<file path="src/rtl/imu_pkg.sv">
// Shared types and constants for the accelerometer sampling sequencer.
// Holds the FSM state encoding, register addresses and the boot-time config table.
package imu_pkg;

   typedef enum logic [3:0] {
      S_BOOT,
      S_ID_REQ,
      S_ID_WAIT,
      S_ERROR,
      S_CFG_REQ,
      S_CFG_WAIT,
      S_IDLE,
      S_RD_REQ,
      S_RD_WAIT,
      S_PUBLISH
   } state_e;

   localparam logic [7:0] WHOAMI_ADDR  = 8'h0F;
   localparam logic [7:0] OUT_X_L_ADDR = 8'h28;
   localparam int         BOOT_CYCLES  = 16;
   localparam logic [2:0] LAST_BYTE    = 3'd5;

   // {addr, data}: CTRL_REG1 400 Hz XYZ on, then CTRL_REG4 BDU + high-res
   function automatic logic [15:0] cfg_entry(input logic idx);
      return idx ? 16'h2388 : 16'h2077;
   endfunction

endpackage

</file>
<file path="src/rtl/imu_sampler.sv">
// Sequencer in front of the byte SPI master: ID check, config writes,
// then periodic 6-byte bursts published as three signed 16-bit samples.
module imu_sampler
   import imu_pkg::*;
#(
   parameter int         SAMPLE_PERIOD = 100000,
   parameter int         RETRY_PERIOD  = 1000000,
   parameter logic [7:0] WHOAMI_VAL    = 8'h33
) (
   input  logic        clk,
   input  logic        reset_n,
   input  logic        run,
   input  logic [7:0]  spi_rdata,
   input  logic        spi_done,
   output logic [7:0]  spi_addr,
   output logic [7:0]  spi_wdata,
   output logic        spi_read,
   output logic        spi_enable,
   output logic [15:0] accel_x,
   output logic [15:0] accel_y,
   output logic [15:0] accel_z,
   output logic        sample_valid,
   output logic        id_ok,
   output logic        id_err
);

   localparam int PW = $clog2(SAMPLE_PERIOD);
   localparam int RW = $clog2(RETRY_PERIOD);
   localparam logic [PW-1:0] P_LAST = PW'(SAMPLE_PERIOD - 1);
   localparam logic [PW-1:0] B_LAST = PW'(BOOT_CYCLES - 1);
   localparam logic [RW-1:0] R_LAST = RW'(RETRY_PERIOD - 1);

   state_e          state_q, state_d;
   logic [PW-1:0]   cnt_q, cnt_d;
   logic [RW-1:0]   retry_q, retry_d;
   logic [2:0]      idx_q, idx_d;
   logic [5:0][7:0] shadow_q, shadow_d;
   logic [7:0]      addr_q, addr_d;
   logic [7:0]      wdata_q, wdata_d;
   logic            read_q, read_d;
   logic            en_q, en_d;
   logic [15:0]     ax_q, ax_d;
   logic [15:0]     ay_q, ay_d;
   logic [15:0]     az_q, az_d;
   logic            valid_q, valid_d;
   logic            ok_q, ok_d;
   logic            err_q, err_d;

   always_comb begin
      state_d  = state_q;
      cnt_d    = cnt_q;
      retry_d  = retry_q;
      idx_d    = idx_q;
      shadow_d = shadow_q;
      addr_d   = addr_q;
      wdata_d  = wdata_q;
      read_d   = read_q;
      en_d     = 1'b0;
      ax_d     = ax_q;
      ay_d     = ay_q;
      az_d     = az_q;
      valid_d  = 1'b0;
      ok_d     = ok_q;
      err_d    = err_q;

      // Burst spacing is measured start-to-start, so keep counting mid-burst
      if (state_q == S_IDLE || state_q == S_RD_REQ ||
          state_q == S_RD_WAIT || state_q == S_PUBLISH) begin
         if (cnt_q != P_LAST) cnt_d = cnt_q + PW'(1);
      end

      unique case (state_q)
         S_BOOT: begin
            cnt_d = cnt_q + PW'(1);
            if (cnt_q == B_LAST) begin
               cnt_d   = '0;
               state_d = S_ID_REQ;
            end
         end
         S_ID_REQ: begin
            en_d    = 1'b1;
            read_d  = 1'b1;
            addr_d  = WHOAMI_ADDR;
            wdata_d = '0;
            state_d = S_ID_WAIT;
         end
         S_ID_WAIT: begin
            if (spi_done) begin
               if (spi_rdata == WHOAMI_VAL) begin
                  ok_d    = 1'b1;
                  err_d   = 1'b0;
                  idx_d   = '0;
                  state_d = S_CFG_REQ;
               end else begin
                  err_d   = 1'b1;
                  retry_d = '0;
                  state_d = S_ERROR;
               end
            end
         end
         S_ERROR: begin
            retry_d = retry_q + RW'(1);
            if (retry_q == R_LAST) state_d = S_ID_REQ;
         end
         S_CFG_REQ: begin
            en_d              = 1'b1;
            read_d            = 1'b0;
            {addr_d, wdata_d} = cfg_entry(idx_q[0]);
            state_d           = S_CFG_WAIT;
         end
         S_CFG_WAIT: begin
            if (spi_done) begin
               if (idx_q[0]) begin
                  cnt_d   = '0;
                  state_d = S_IDLE;
               end else begin
                  idx_d   = idx_q + 3'd1;
                  state_d = S_CFG_REQ;
               end
            end
         end
         S_IDLE: begin
            if (cnt_q == P_LAST && run) begin
               cnt_d   = '0;
               idx_d   = '0;
               state_d = S_RD_REQ;
            end
         end
         S_RD_REQ: begin
            en_d    = 1'b1;
            read_d  = 1'b1;
            addr_d  = OUT_X_L_ADDR + {5'b0, idx_q};
            wdata_d = '0;
            state_d = S_RD_WAIT;
         end
         S_RD_WAIT: begin
            if (spi_done) begin
               shadow_d[idx_q] = spi_rdata;
               if (idx_q == LAST_BYTE) begin
                  state_d = S_PUBLISH;
               end else begin
                  idx_d   = idx_q + 3'd1;
                  state_d = S_RD_REQ;
               end
            end
         end
         S_PUBLISH: begin
            ax_d    = {shadow_q[1], shadow_q[0]};
            ay_d    = {shadow_q[3], shadow_q[2]};
            az_d    = {shadow_q[5], shadow_q[4]};
            valid_d = 1'b1;
            state_d = S_IDLE;
         end
         default: state_d = S_BOOT;
      endcase
   end

   always_ff @(posedge clk) begin
      if (!reset_n) begin
         state_q  <= S_BOOT;
         cnt_q    <= '0;
         retry_q  <= '0;
         idx_q    <= '0;
         shadow_q <= '0;
         addr_q   <= '0;
         wdata_q  <= '0;
         read_q   <= 1'b0;
         en_q     <= 1'b0;
         ax_q     <= '0;
         ay_q     <= '0;
         az_q     <= '0;
         valid_q  <= 1'b0;
         ok_q     <= 1'b0;
         err_q    <= 1'b0;
      end else begin
         state_q  <= state_d;
         cnt_q    <= cnt_d;
         retry_q  <= retry_d;
         idx_q    <= idx_d;
         shadow_q <= shadow_d;
         addr_q   <= addr_d;
         wdata_q  <= wdata_d;
         read_q   <= read_d;
         en_q     <= en_d;
         ax_q     <= ax_d;
         ay_q     <= ay_d;
         az_q     <= az_d;
         valid_q  <= valid_d;
         ok_q     <= ok_d;
         err_q    <= err_d;
      end
   end

   assign spi_addr     = addr_q;
   assign spi_wdata    = wdata_q;
   assign spi_read     = read_q;
   assign spi_enable   = en_q;
   assign accel_x      = ax_q;
   assign accel_y      = ay_q;
   assign accel_z      = az_q;
   assign sample_valid = valid_q;
   assign id_ok        = ok_q;
   assign id_err       = err_q;

endmodule

</file>
<file path="config.mk">
export PLATFORM = ihp-sg13g2
export DESIGN_NAME = imu_sampler
export DESIGN_NICKNAME = d
export VERILOG_FILES = /design/src/rtl/imu_pkg.sv /design/src/rtl/imu_sampler.sv
export SDC_FILE = /design/constraint.sdc
export NUM_CORES = 1
export LEC_CHECK = 0
export BUFFER_PORTS_ARGS = -buffer_cell sg13g2_buf_1
export CAP_MARGIN = 15
export CORE_MARGIN = 24
export CORE_UTILIZATION = 64
export DETAILED_ROUTE_END_ITERATION = 8
export PLACE_DENSITY = 0.88
export SLEW_MARGIN = 20
export SYNTH_ARGS = -nofsm -noshare
export SYNTH_HDL_FRONTEND = slang
export SYNTH_SLANG_ARGS = --single-unit
</file>
<file path="constraint.sdc">
create_clock -name clk -period 4.2 [get_ports clk]
set_clock_uncertainty 0.15 [all_clocks]
set_input_delay 0.84 -clock clk [delete_from_list [all_inputs] [get_ports clk]]
set_output_delay 0.84 -clock clk [all_outputs]
set_load 0.01 [all_outputs]
</file>
<file path="ihp-sg13g2_excerpts/config.mk">
# Some lines of ihp-sg13g2/config.mk
# A value set with ?= is a default, which the design's own settings replace.
export DONT_USE_CELLS += \
sg13g2_lgcp_1 \
sg13g2_sighold \
sg13g2_slgcp_1 \
sg13g2_dfrbp_2
export MIN_ROUTING_LAYER    ?= Metal2
export MAX_ROUTING_LAYER    ?= Metal5
</file>
<file path="ihp-sg13g2_excerpts/tech.lef">
# Some lines of ihp-sg13g2/lef/sg13g2_tech.lef
LAYER Metal2
  TYPE ROUTING ;
  DIRECTION VERTICAL ;
  PITCH 0.48 ;
  WIDTH 0.20 ;
END Metal2
LAYER Metal3
  TYPE ROUTING ;
  DIRECTION HORIZONTAL ;
  PITCH 0.42 ;
  WIDTH 0.20 ;
END Metal3
LAYER Metal4
  TYPE ROUTING ;
  DIRECTION VERTICAL ;
  PITCH 0.48 ;
  WIDTH 0.20 ;
END Metal4
LAYER Metal5
  TYPE ROUTING ;
  DIRECTION HORIZONTAL ;
  PITCH 0.42 ;
  WIDTH 0.20 ;
END Metal5
# Some lines of ihp-sg13g2/lef/sg13g2_stdcell.lef
SITE CoreSite
  CLASS CORE ;
  SIZE 0.48 BY 3.78 ;
END CoreSite
</file>
<file path="ihp-sg13g2_excerpts/setRC.tcl">
# Some lines of ihp-sg13g2/setRC.tcl
# kohm/um and pF/um, for estimates until the routed wires are extracted.
set_layer_rc -layer Metal2 -resistance 2.53519E-03 -capacitance 1.69121E-04
set_layer_rc -layer Metal3 -resistance 1.54329E-03 -capacitance 1.82832E-04
set_layer_rc -layer Metal4 -resistance 6.31424E-04 -capacitance 1.66454E-04
set_layer_rc -layer Metal5 -resistance 6.84051E-04 -capacitance 8.57431E-05
set_wire_rc -signal -resistance 2.07259E-03 -capacitance 1.73072E-04
set_wire_rc -clock -resistance 2.48603E-03 -capacitance 1.44812E-04
</file>
<file path="ihp-sg13g2_excerpts/cells.lib">
/* Excerpt of the cell library that the flow read, with its values unchanged. It holds, for a
   selection of cell families, the type with the most instances after synthesis of the first run.
   Some cells of the worst setup path after layout of the first run are included. Delay tables are
   given for some arcs of that path, cut to the rows and columns near its slews and loads.
   Everything else is left out. */
/* ihp-sg13g2/lib/sg13g2_stdcell_typ_1p20V_25C.lib */
library (sg13g2_stdcell_typ_1p20V_25C) {
  delay_model : table_lookup;
  capacitive_load_unit (1,pf);
  leakage_power_unit : "1pW";
  time_unit : "1ns";
  voltage_unit : "1V";
  nom_temperature : 25;
  nom_voltage : 1.2;
  operating_conditions (sg13g2_stdcell_typ_1p20V_25C) {
    process : 1;
    temperature : 25;
    voltage : 1.2;
  }
  lu_table_template (TIMING_DELAY_7x7ds1) {
    variable_1 : input_net_transition;
    variable_2 : total_output_net_capacitance;
  }
  cell (sg13g2_a21oi_2) {
    area : 14.5152;
    pin (Y) {
      direction : "output";
      function : "!((A1*A2)+B1)";
      max_capacitance : 0.6;
      timing () {
        related_pin : "A2";
        timing_sense : negative_unate;
        timing_type : combinational;
        cell_rise (TIMING_DELAY_7x7ds1) {
          index_1 ("0.3294, 0.6408");
          index_2 ("0.001, 0.0468");
          values ( \
            "0.115043, 0.29586", \
            "0.139365, 0.374467" \
          );
        }
      }
    }
    pin (A1) {
      direction : "input";
      capacitance : 0.00581304;
      rise_capacitance : 0.00575811;
      fall_capacitance : 0.00586796;
    }
    pin (A2) {
      direction : "input";
      capacitance : 0.00608028;
      rise_capacitance : 0.00617136;
      fall_capacitance : 0.0059892;
    }
    pin (B1) {
      direction : "input";
      capacitance : 0.00564011;
      rise_capacitance : 0.00578165;
      fall_capacitance : 0.00549856;
    }
  }
  cell (sg13g2_and2_1) {
    area : 9.072;
    cell_leakage_power : 137.61;
    pin (X) {
      direction : "output";
      function : "(A*B)";
      max_capacitance : 0.3;
      timing () {
        related_pin : "A";
        timing_sense : positive_unate;
        timing_type : combinational;
        cell_rise (TIMING_DELAY_7x7ds1) {
          index_1 ("0.0966, 0.174, 0.3294");
          index_2 ("0.001, 0.0234");
          values ( \
            "0.0984872, 0.168245", \
            "0.119611, 0.190195", \
            "0.149466, 0.222967" \
          );
        }
      }
    }
    pin (A) {
      direction : "input";
      capacitance : 0.00254256;
      rise_capacitance : 0.00254437;
      fall_capacitance : 0.00254074;
    }
    pin (B) {
      direction : "input";
      capacitance : 0.00253612;
      rise_capacitance : 0.0025895;
      fall_capacitance : 0.00248274;
    }
  }
  cell (sg13g2_buf_1) {
    area : 7.2576;
    pin (X) {
      direction : "output";
      function : "A";
      max_capacitance : 0.3;
      timing () {
        related_pin : "A";
        timing_sense : positive_unate;
        timing_type : combinational;
        cell_rise (TIMING_DELAY_7x7ds1) {
          index_1 ("0.0186, 0.0966, 0.174, 0.3294");
          index_2 ("0.001, 0.0234, 0.039, 0.0648");
          values ( \
            "0.0497009, 0.115315, 0.158891, 0.230819", \
            "0.0829743, 0.149228, 0.192875, 0.26469", \
            "0.103788, 0.170779, 0.214343, 0.286279", \
            "0.132908, 0.202704, 0.246186, 0.317797" \
          );
        }
      }
    }
    pin (A) {
      direction : "input";
      capacitance : 0.00226339;
      rise_capacitance : 0.00229273;
      fall_capacitance : 0.00223405;
    }
  }
  cell (sg13g2_dfrbpq_1) {
    area : 48.9888;
    cell_leakage_power : 510.516;
    pin (Q) {
      direction : "output";
      function : "IQ";
      max_capacitance : 0.3;
    }
    pin (CLK) {
      direction : "input";
      capacitance : 0.00276968;
      rise_capacitance : 0.00296935;
      fall_capacitance : 0.00253673;
    }
    pin (D) {
      direction : "input";
      capacitance : 0.00141962;
      rise_capacitance : 0.00140953;
      fall_capacitance : 0.00142972;
    }
    pin (RESET_B) {
      direction : "input";
      capacitance : 0.00508666;
      rise_capacitance : 0.00509659;
      fall_capacitance : 0.00507838;
    }
    ff (IQ,IQN) {
      clear : "RESET_B'";
      clocked_on : "CLK";
      next_state : "D";
    }
  }
  cell (sg13g2_mux2_1) {
    area : 18.144;
    cell_leakage_power : 246.339;
    pin (X) {
      direction : "output";
      function : "(!S*A0)+(S*A1)";
      max_capacitance : 0.3;
    }
    pin (A0) {
      direction : "input";
      capacitance : 0.00278055;
      rise_capacitance : 0.00282301;
      fall_capacitance : 0.00273808;
    }
    pin (A1) {
      direction : "input";
      capacitance : 0.00288461;
      rise_capacitance : 0.0029269;
      fall_capacitance : 0.00284232;
    }
    pin (S) {
      direction : "input";
      capacitance : 0.00505031;
      rise_capacitance : 0.00509659;
      fall_capacitance : 0.00500403;
    }
  }
  cell (sg13g2_nand2_1) {
    area : 7.2576;
    cell_leakage_power : 81.2456;
    pin (Y) {
      direction : "output";
      function : "!(A*B)";
      max_capacitance : 0.3;
    }
    pin (A) {
      direction : "input";
      capacitance : 0.00288593;
      rise_capacitance : 0.00292764;
      fall_capacitance : 0.00284422;
    }
    pin (B) {
      direction : "input";
      capacitance : 0.00297812;
      rise_capacitance : 0.00309603;
      fall_capacitance : 0.0028602;
    }
  }
  cell (sg13g2_nor4_1) {
    area : 10.8864;
    pin (Y) {
      direction : "output";
      function : "!(A+B+C+D)";
      max_capacitance : 0.3;
      timing () {
        related_pin : "B";
        timing_sense : negative_unate;
        timing_type : combinational;
        cell_fall (TIMING_DELAY_7x7ds1) {
          index_1 ("0.0966, 0.174, 0.3294");
          index_2 ("0.001, 0.0234");
          values ( \
            "0.0628627, 0.130771", \
            "0.0823981, 0.167724", \
            "0.109183, 0.224214" \
          );
        }
      }
    }
    pin (A) {
      direction : "input";
      capacitance : 0.00298675;
      rise_capacitance : 0.0029524;
      fall_capacitance : 0.00302109;
    }
    pin (B) {
      direction : "input";
      capacitance : 0.003003;
      rise_capacitance : 0.00299387;
      fall_capacitance : 0.00301212;
    }
    pin (C) {
      direction : "input";
      capacitance : 0.00297233;
      rise_capacitance : 0.00298617;
      fall_capacitance : 0.00295848;
    }
    pin (D) {
      direction : "input";
      capacitance : 0.00283259;
      rise_capacitance : 0.00292446;
      fall_capacitance : 0.00274073;
    }
  }
}
</file>
* Yosys cells after proc, flatten, opt, wreduce, memory -nomap -nowiden
Index checks and enable logic that the tools add are counted.
** Cells by class
- $add $sub $neg :: 4
- Order comparisons :: 2
- Equality and inequality tests :: 25
- Mux-type cells :: 38
- Reductions and logical operators :: 19
** Operators by type and width (count)
- 17-bit two-way mux :: 6
- 17-bit case mux with 3 select lines :: 1
- 48-bit bitwise mux :: 1
- 20-bit two-way mux :: 2
- 20-bit case mux with 2 select lines :: 1
- 4-bit case mux with 10 select lines :: 1
- 4-bit two-way mux :: 7
- 8-bit demux with 3-bit select :: 1
- 3-bit two-way mux :: 8
- 8-bit case mux with 3 select lines :: 1
- 20-bit by 1-bit adder with 20-bit output (second input constant) :: 1
- 20-bit == test (second input constant) :: 1
- 2-bit != test (second input constant) :: 9
- 17-bit by 1-bit adder with 17-bit output (second input constant) :: 1
- 17-bit == test (second input constant) :: 1
- 17-bit by 4-bit == test with 1-bit output (second input constant) :: 1
- 17-bit != test (second input constant) :: 1
- 4-bit by 3-bit == test with 1-bit output (second input constant) :: 4
- 8-bit case mux with 2 select lines :: 1
- 3-bit case mux with 4 select lines :: 1
- 10-bit two-way mux :: 1
- 4-bit by 2-bit == test with 1-bit output (second input constant) :: 2
- 4-bit == test (second input constant) :: 2
- 8-bit by 6-bit == test with 1-bit output (second input constant) :: 1
- other kinds (24) :: 32
** Storage, ports and cells
- Flip-flop bits (word level) :: 161
- Input bits :: 12
- Output and inout port bits :: 69
- Logic and storage cells :: 109

* Longest topological paths before layout
Gate-level depths: netlist of the first run.
- Depth after elaboration :: 8
- Depth in mapped cells :: 10
- Depth with buffers taken out :: 6

* Worst setup path after synthesis of the first run
No wires, ideal clock.
- Path type :: in2reg
- Start point :: input port spi_rdata[1]
- End point :: register retry_q[16]
- Setup time :: 120 ps
- Arrival time :: 1779 ps
- Required time :: 3930 ps
- Path slack :: 2151 ps
- Cell stages on the path :: 10
- Buffers on the path :: 4
- Cell sequence :: buf_8 and2_1 nand4_1 a21oi_2 buf_8 nor3_2 nand2b_1 buf_4 buf_16 nor2_2
** On the way
- Cells in the longest elaborated chain, start to end :: 3
** RTL lines
- start: declaration :: line imu_sampler.sv:13 : input logic [7:0] spi_rdata,
- 8-bit by 6-bit == test with 1-bit output :: line imu_sampler.sv:89 : if (spi_rdata == WHOAMI_VAL) begin
- 2-bit != test (no source line)
- 3-bit AND reduction (no source line)
- end signal: assignment :: line imu_sampler.sv:178 : retry_q <= retry_d;
- end: declaration :: line imu_sampler.sv:35 : logic [RW-1:0] retry_q, retry_d;
No other way between the ends.
A chain may end at the register's enable or synchronous reset.

* Worst setup path in the final report of the first run
- Start point :: input port spi_rdata[0]
- End point :: register retry_q[8]
Same word-level chain as after synthesis.

* The excerpt's cells in the synthesized netlist of the first run
** Cells by type
- dfrbpq_1 :: count 151, area 7397.3 µm²
- and2_1 :: count 84, area 762.0 µm²
- mux2_1 :: count 76, area 1378.9 µm²
- nand2_1 :: count 58, area 420.9 µm²
- buf_1 :: count 35, area 254.0 µm²
- nor4_1 :: count 17, area 185.1 µm²
- a21oi_2 :: count 1, area 14.5 µm²
- other types (30) :: count 384, area 3898.9 µm²
- all cells :: count 806, area 14311.7 µm²

* Worst setup path after layout of the first run, arc by arc
Extracted parasitics: loads include the wires, and delays are computed at the effective capacitance, not at the whole load.
** Launch
- Path type :: in2reg
- Input arrival :: 0.8400 ns
** Arc by arc
- buf_1 :: pins A->X, edge in and out rise->rise, wire delay to the input 0.0002 ns, input transition 0.0003 ns, load capacitance 0.0373 pF, cell delay 0.1459 ns
- and2_1 :: pins A->X, edge in and out rise->rise, wire delay to the input 0.0006 ns, input transition 0.1574 ns, load capacitance 0.0038 pF, cell delay 0.1240 ns
- nand4_1 :: pins D->Y, edge in and out rise->fall, wire delay to the input 0.0000 ns, input transition 0.0338 ns, load capacitance 0.0303 pF, cell delay 0.3204 ns
- a21oi_2 :: pins A2->Y, edge in and out fall->rise, wire delay to the input 0.0008 ns, input transition 0.3517 ns, load capacitance 0.0244 pF, cell delay 0.2110 ns
- buf_1 :: pins A->X, edge in and out rise->rise, wire delay to the input 0.0003 ns, input transition 0.1557 ns, load capacitance 0.0321 pF, cell delay 0.1899 ns
- buf_1 :: pins A->X, edge in and out rise->rise, wire delay to the input 0.0002 ns, input transition 0.1370 ns, load capacitance 0.0362 pF, cell delay 0.1957 ns
- nor4_1 :: pins B->Y, edge in and out rise->fall, wire delay to the input 0.0003 ns, input transition 0.1531 ns, load capacitance 0.0063 pF, cell delay 0.0961 ns
- xnor2_1 :: pins B->Y, edge in and out fall->fall, wire delay to the input 0.0000 ns, input transition 0.0613 ns, load capacitance 0.0042 pF, cell delay 0.1028 ns
- nor2_1 :: pins B->Y, edge in and out fall->rise, wire delay to the input 0.0000 ns, input transition 0.0511 ns, load capacitance 0.0038 pF, cell delay 0.0619 ns
** At the end point
- Arrival time :: 2.2903 ns
- Required time :: 4.2908 ns
- Path slack :: 2.0005 ns

==> impl_metrics.ini, run 1 <==
[status]
outcome = complete, but fails checks
failing_checks = max-fanout violations

[clocking]
cts_hold_buffers = 0
cts_root_buffer = buf_8
postCtsResizedCells = 0
cts_buffers = 49
postCtsSetupBuffers = 0
cts_sinks = 151
ctsHtreeMaxLevel = 5
clk_pin_slew_ns = 0.02
cts_buffer_depth = 3
tritoncts = built
insertion_delay_ns = 0.37

[setup_path]
critPathRequiredTime_ns = 4.29
crit_reg_reg_startpoint = state_q[2]
critical_path.n_buffers_inverters = 3
worst-setup-path-type = in2reg
critPathLaunchType = input port
crit_chain = buf_1 > and2_1 > nand4_1 > a21oi_2 > buf_1 > buf_1 > nor4_1 > xnor2_1 > nor2_1
stages_on_the_worst_setup_path = 9
slowest_stage = nand4_1
worstSetupStartpoint = spi_rdata[0]
capture_point_of_the_worst_path = retry_q[8]
crit_top_cell = buf_1
crit_arrival_ns = 2.29
path_max_fanout = 8
timing.reg2reg.worst_path_depth = 9
critical_path.endpoint_type = flop
critPathMaxStageDelay_ns = 0.32
reg_to_reg_critical_path_endpoint = cnt_q[16]
path_delay_family = simple AND/OR/NAND/NOR gates
worst-r2r-setup-slack_ns = 2.25

[die]
die-width_um = 198
initial_utilization = 0.667
row_count = 38
io_pins = 81
floorplan.tapcells = 0
die_outline_area_mm2 = 0.0390
die-height_um = 198
coreArea_mm2 = 0.0214

[detailed_routing]
avgRoutedWirePerCell_um = 24.9
detail_route.wirelength.metal2_mm = 15.0
wl_metal4_um = 954
length_of_routed_metal3_wiring_mm = 10.6
remaining_drc_errors = 0
detail_route.iter0.violations = 492
first_pass_iters = 5
route.antenna.remaining_nets = 0
dr_total_vias = 6250
routed_wirelength_mm = 26.6
top_signal_layer_used = Metal5
route.detailed.vias_per_inst = 5.85

[grt]
antenna_violations_before_repair = 0
grt_max_degree = 17
overall_global_routing_usage = 0.0923
via_count_of_the_first_global_routing_pass = 6289
wire_length_of_the_first_global_routing_pass_mm = 42.0
globalRouteOverflowTotal = 0

[power]
worst_ir_drop_vdd_v = 0.00296
sequentialPowerShare = 0.500
sw_frac_of_total = 0.194
power_switching_mw = 0.784
share_clk_of_total_power = 0.405
combPwrFrac = 0.095
p_int_mw = 3.26
power_per_cell_area_mw_per_mm2 = 237
leakage_nw = 389

[sta]
pins_over_their_fanout_limit = 1
grt_setup_unrepaired = no
final_hold_fails = 0
timing.slew.headroom = 0.790
setup-violations-final = 0
fmax_mhz = 455
totalNegativeSetupSlack_ns = 0
tightestPinTransition_ns = 0.526
finalCriticalPeriod_ns = 2.20
setup_ws_ns = 2.00
report.final.slew_viol_count = 0
min_period_over_period = 0.524

[yosys]
synth_top_cell_by_area = dfrbpq_1
synth_area_leaders = dfrbpq_1 52%, mux2_1 9.6%, and2_1 5.3%
yosysSeqAreaShare = 0.517
synth_area_per_cell_um2 = 17.8
post_synth_num_cell_types = 37
yosys.cell_count.top_type = dfrbpq_1
netlist_instances = 806
post-synth-top-area-fraction = 0.517
yosysWarnings = 1
register_bit_count_reported_by_yosys = 151
netlist_area_mm2 = 0.0143
synthFlopType = dfrbpq_1
synth.top_cells.by_count = 151 x dfrbpq_1, 84 x and2_1, 76 x mux2_1

[finish]
final_layout_size_suffix_gt1_frac = 0.0645
nFillCells = 822
diodes = 0
syn2layout_area_growth_pct = 19.2
nNetsFinal = 1074

[placement]
placement.io_buffers = 77
detailed_place_hpwl_mm = 18.6
routabilityCongestion = 0.528
post-place-ws_ns = 1.66

[job]
max_cap_violations = 0

[worst_hold_path]
hold_path.class = reg2reg
==> logic make-up (layout without fill, tap and decap cells) <==
group,after synthesis,in the layout,share of synthesized area
buf+inv,105,216,0.0704
compound gates,110,110,0.0758
other cells,2,154,0.00101
xor+xnor,19,19,0.0193
flops,151,151,0.517
simple gates,343,343,0.220
mux,76,76,0.0964
==> power by group through the flow <==
stage | combinational, mW | sequential (mW) | clock, mW
after detailed placement | 0.374 | 2.04 | 0
after global routing | 0.424 | 2.02 | 1.72
after floorplan | 0.324 | 2.03 | 0
after CTS | 0.378 | 2.02 | 1.65
after global placement | 0.365 | 2.04 | 0
final | 0.385 | 2.02 | 1.64
==> per-layer routing <==
| layer | vias up | GRT usage |
|---|---|---|
| Metal3 | 186 | 0.128 |
| Metal4 | 9 | 0.000680 |
| Metal2 | 2845 | 0.255 |
| Metal5 | - | 0 |
| Metal1 | 3210 | - |
==> worst min path at each step <==
stage              start         to  depth (start not counted)
6_report           id_ok      id_ok                          2
5_1_grt            id_ok      id_ok                          2
4_1_cts            id_ok      id_ok                          2
3_5_place_dp       id_ok      id_ok                          2
3_3_place_gp       id_ok      id_ok                          2
2_1_floorplan  cnt_q[10]  cnt_q[10]                          2
==> cell usage in the layout (no fill, tap or decap), drive strengths merged <==
cell and count:
mux2 76, inv 37, xor2 1, xnor2 18
nor2 48, nand2 59, tielo 3, a221oi 10
and3 8, nand4 11, nand3b 5, a21o 4
or3 3, tiehi 151, and4 6, o21ai 32
nand3 19, or2 8, nor2b 11, a22oi 7
buf 179, and2 84, dfrbpq 151, nand2b 37
a21oi 57, nor3 25, nor4 19
==> cell type report <==
class	count	area, µm²	share of cell area
timing repair buffer	130	943	0.0553
sequential	151	7400	0.434
clock inverter	9	49.0	0.00287
tie	154	1120	0.0655
multi-input combinational	548	5890	0.345
clock buffer	49	1500	0.0882
inverter	28	154	0.00904
==> sequential cells by signal, indices dropped and copies added, names as in the netlist, 2 cells and up <==
| signal | count |
|---|---|
| shadow_q | 48 |
| retry_q | 20 |
| cnt_q | 17 |
| accel_x | 16 |
| accel_y | 16 |
| accel_z | 16 |
| spi_addr | 5 |
| state_q | 4 |
| idx_q | 3 |
| spi_wdata | 2 |
==> worst register-to-register path, stage by stage, from the launching register on <==
cell	delay [ns]
dfrbpq_1	0.23
buf_1	0.16
buf_1	0.18
nor2b_1	0.24
mux2_1	0.20
a21oi_1	0.14
buf_1	0.18
nor4_1	0.19
nand2b_1	0.12
a21oi_1	0.05
==> stage by stage <==
stage | total power [mW] | hold WS (ns) | util | instances | area (µm²)
2_1_floorplan | 2.36 | 0.129 | - | 958 | 15400
3_3_place_gp | 2.40 | 0.132 | 0.723 | 1011 | 15500
3_5_place_dp | 2.41 | 0.137 | 0.723 | 1011 | 15500
4_1_cts | 4.05 | 0.144 | 0.796 | 1069 | 17100
5_1_grt | 4.17 | 0.168 | 0.796 | 1069 | 17100
6_report | 4.04 | 0.145 | 0.796 | 1069 | 17100
No activity file was read; power rests on OpenSTA's default activity.
==> run 2, diff against run 1 <==
CORE_UTILIZATION = 53   (was 64)
PLACE_DENSITY = 0.78   (was 0.88)
clock period = 1.9 ns   (was 4.2 ns; I/O delays follow)
==> impl_metrics.ini, run 2 (synthesized netlist as in run 1, its figures left out) <==
[status]
outcome = complete, but fails checks
failing_checks = max-fanout violations

[finish]
max_flop_register = shadow_q
stdcell_area_mm2 = 0.0173
final_layout_size_suffix_gt1_frac = 0.0684
nFillCells = 1274
largestRegisters = shadow_q x48, retry_q x20, cnt_q x17
nNetsFinal = 1101
most-common-layout-cells = 151 x dfrbpq_1, 151 x tiehi, 151 x buf_1
largest_register_ff_count = 48
syn2layout_area_growth_pct = 20.9
diodes = 0

[sta]
setup-violations-final = 0
timing.slew.headroom = 0.874
finalCriticalPeriod_ns = 1.69
tightestPinTransition_ns = 0.316
final_hold_fails = 0
grt_setup_unrepaired = no
hold_ws_ns = 0.143
report.final.slew_viol_count = 0
pins_over_their_fanout_limit = 1
fmax_mhz = 590
totalNegativeSetupSlack_ns = 0
min_period_over_period = 0.892
setup_ws_ns = 0.206

[clocking]
postCtsSetupBuffers = 0
postCtsResizedCells = 0
clk_pin_slew_ns = 0.03
ctsHtreeMaxLevel = 5
cts_hold_buffers = 0
cts_root_buffer = buf_8
cts_buffers = 49
insertion_delay_ns = 0.37
tritoncts = built
cts_sinks = 151
cts_buffer_depth = 3

[detailed_routing]
route.detailed.vias_per_inst = 5.39
route.antenna.remaining_nets = 0
remaining_drc_errors = 0
detail_route.iter0.violations = 299
routed_wirelength_mm = 24.6
first_pass_iters = 4
dr_total_vias = 5905
avgRoutedWirePerCell_um = 22.4

[setup_path]
path_max_fanout = 7
path_delay_family = simple AND/OR/NAND/NOR gates
crit_arrival_ns = 1.79
slowest_stage = nor4_1
critPathMaxStageDelay_ns = 0.25
worst-setup-path-type = reg2reg
critPathLaunchType = flop
crit_chain = nor4_1 > and4_1 > a21oi_1 > a221oi_1 > buf_1 > mux2_1 > nor2_1
critical_path.endpoint_type = flop
critical_path.n_buffers_inverters = 1
critPathRequiredTime_ns = 2.00
worst-r2r-setup-slack_ns = 0.21

[placement]
placement.io_buffers = 77
routabilityCongestion = 0.522
post-place-ws_ns = 0.131
detailed_place_hpwl_mm = 18.7
place_area_mm2 = 0.0158

[die]
row_count = 42
coreArea_mm2 = 0.0261
die-height_um = 212
die-width_um = 212
io_pins = 81
die_outline_area_mm2 = 0.0451
initial_utilization = 0.549
floorplan.tapcells = 0

[grt]
globalRouteOverflowTotal = 0
antenna_violations_before_repair = 0
wire_length_of_the_first_global_routing_pass_mm = 38.9
via_count_of_the_first_global_routing_pass = 6040
grt_max_degree = 17
overall_global_routing_usage = 0.0729

[power]
power_per_cell_area_mw_per_mm2 = 517
worst_ir_drop_vdd_v = 0.0123
leakage_nw = 644
final_total_pwr_mw = 8.94

[worst_hold_path]
hold_path.class = reg2reg

[job]
max_cap_violations = 0
==> run 2: cell types whose count changed in the layout (fill, tap and decap cells not counted) <==
cell	previous run	this run
buf_8	33	35
buf_2	0	2
buf_1	130	151
buf_4	0	2
==> run 2: cell type report <==
class / instances / area (µm²) / share of cell area
sequential: 151 / 7400 / 0.427
inverter: 28 / 154 / 0.00891
clock inverter: 9 / 49.0 / 0.00283
tie: 154 / 1120 / 0.0646
clock buffer: 49 / 1500 / 0.0869
multi-input combinational: 548 / 5890 / 0.341
timing repair buffer: 157 / 1190 / 0.0688
==> run 2: path summary, 6_finish.rpt <==
kind	to	start	cells past startpoint
worst max-delay path	state_q[2]	cnt_q[11]	7
worst max register to register	state_q[2]	cnt_q[11]	7
worst min register to register	id_ok	id_ok	2
worst min-delay path	id_ok	id_ok	2
==> run 2: layer usage <==
metal | up-vias | track usage | wire [µm] | share of wire
Metal5 | - | 0 | 0 | 0
Metal4 | 0 | 0 | 424 | 0.017
Metal3 | 78 | 0.114 | 10500 | 0.43
Metal2 | 2571 | 0.186 | 13600 | 0.56
Metal1 | 3256 | - | - | -
==> run 2: tightest hold or removal path: cells and delay by family, from the launching register on <==
kind                   cells  cell delay, ns
AO/OA/AOI/OAI              1            0.05
buffers and inverters      1            0.03
flip-flops                 1            0.17
==> run 2: power by group <==
part	switching, mW	internal (mW)
sequential	0.0357	4.42
clock	1.10	2.51
combinational	0.583	0.294
total	1.72	7.23
==> run 2: metrics by stage <==
step	utilization	std cells
floorplan	-	958
global placement	0.604	1038
detailed placement	0.604	1038
CTS	0.664	1096
global route	0.664	1096
finish	0.664	1096
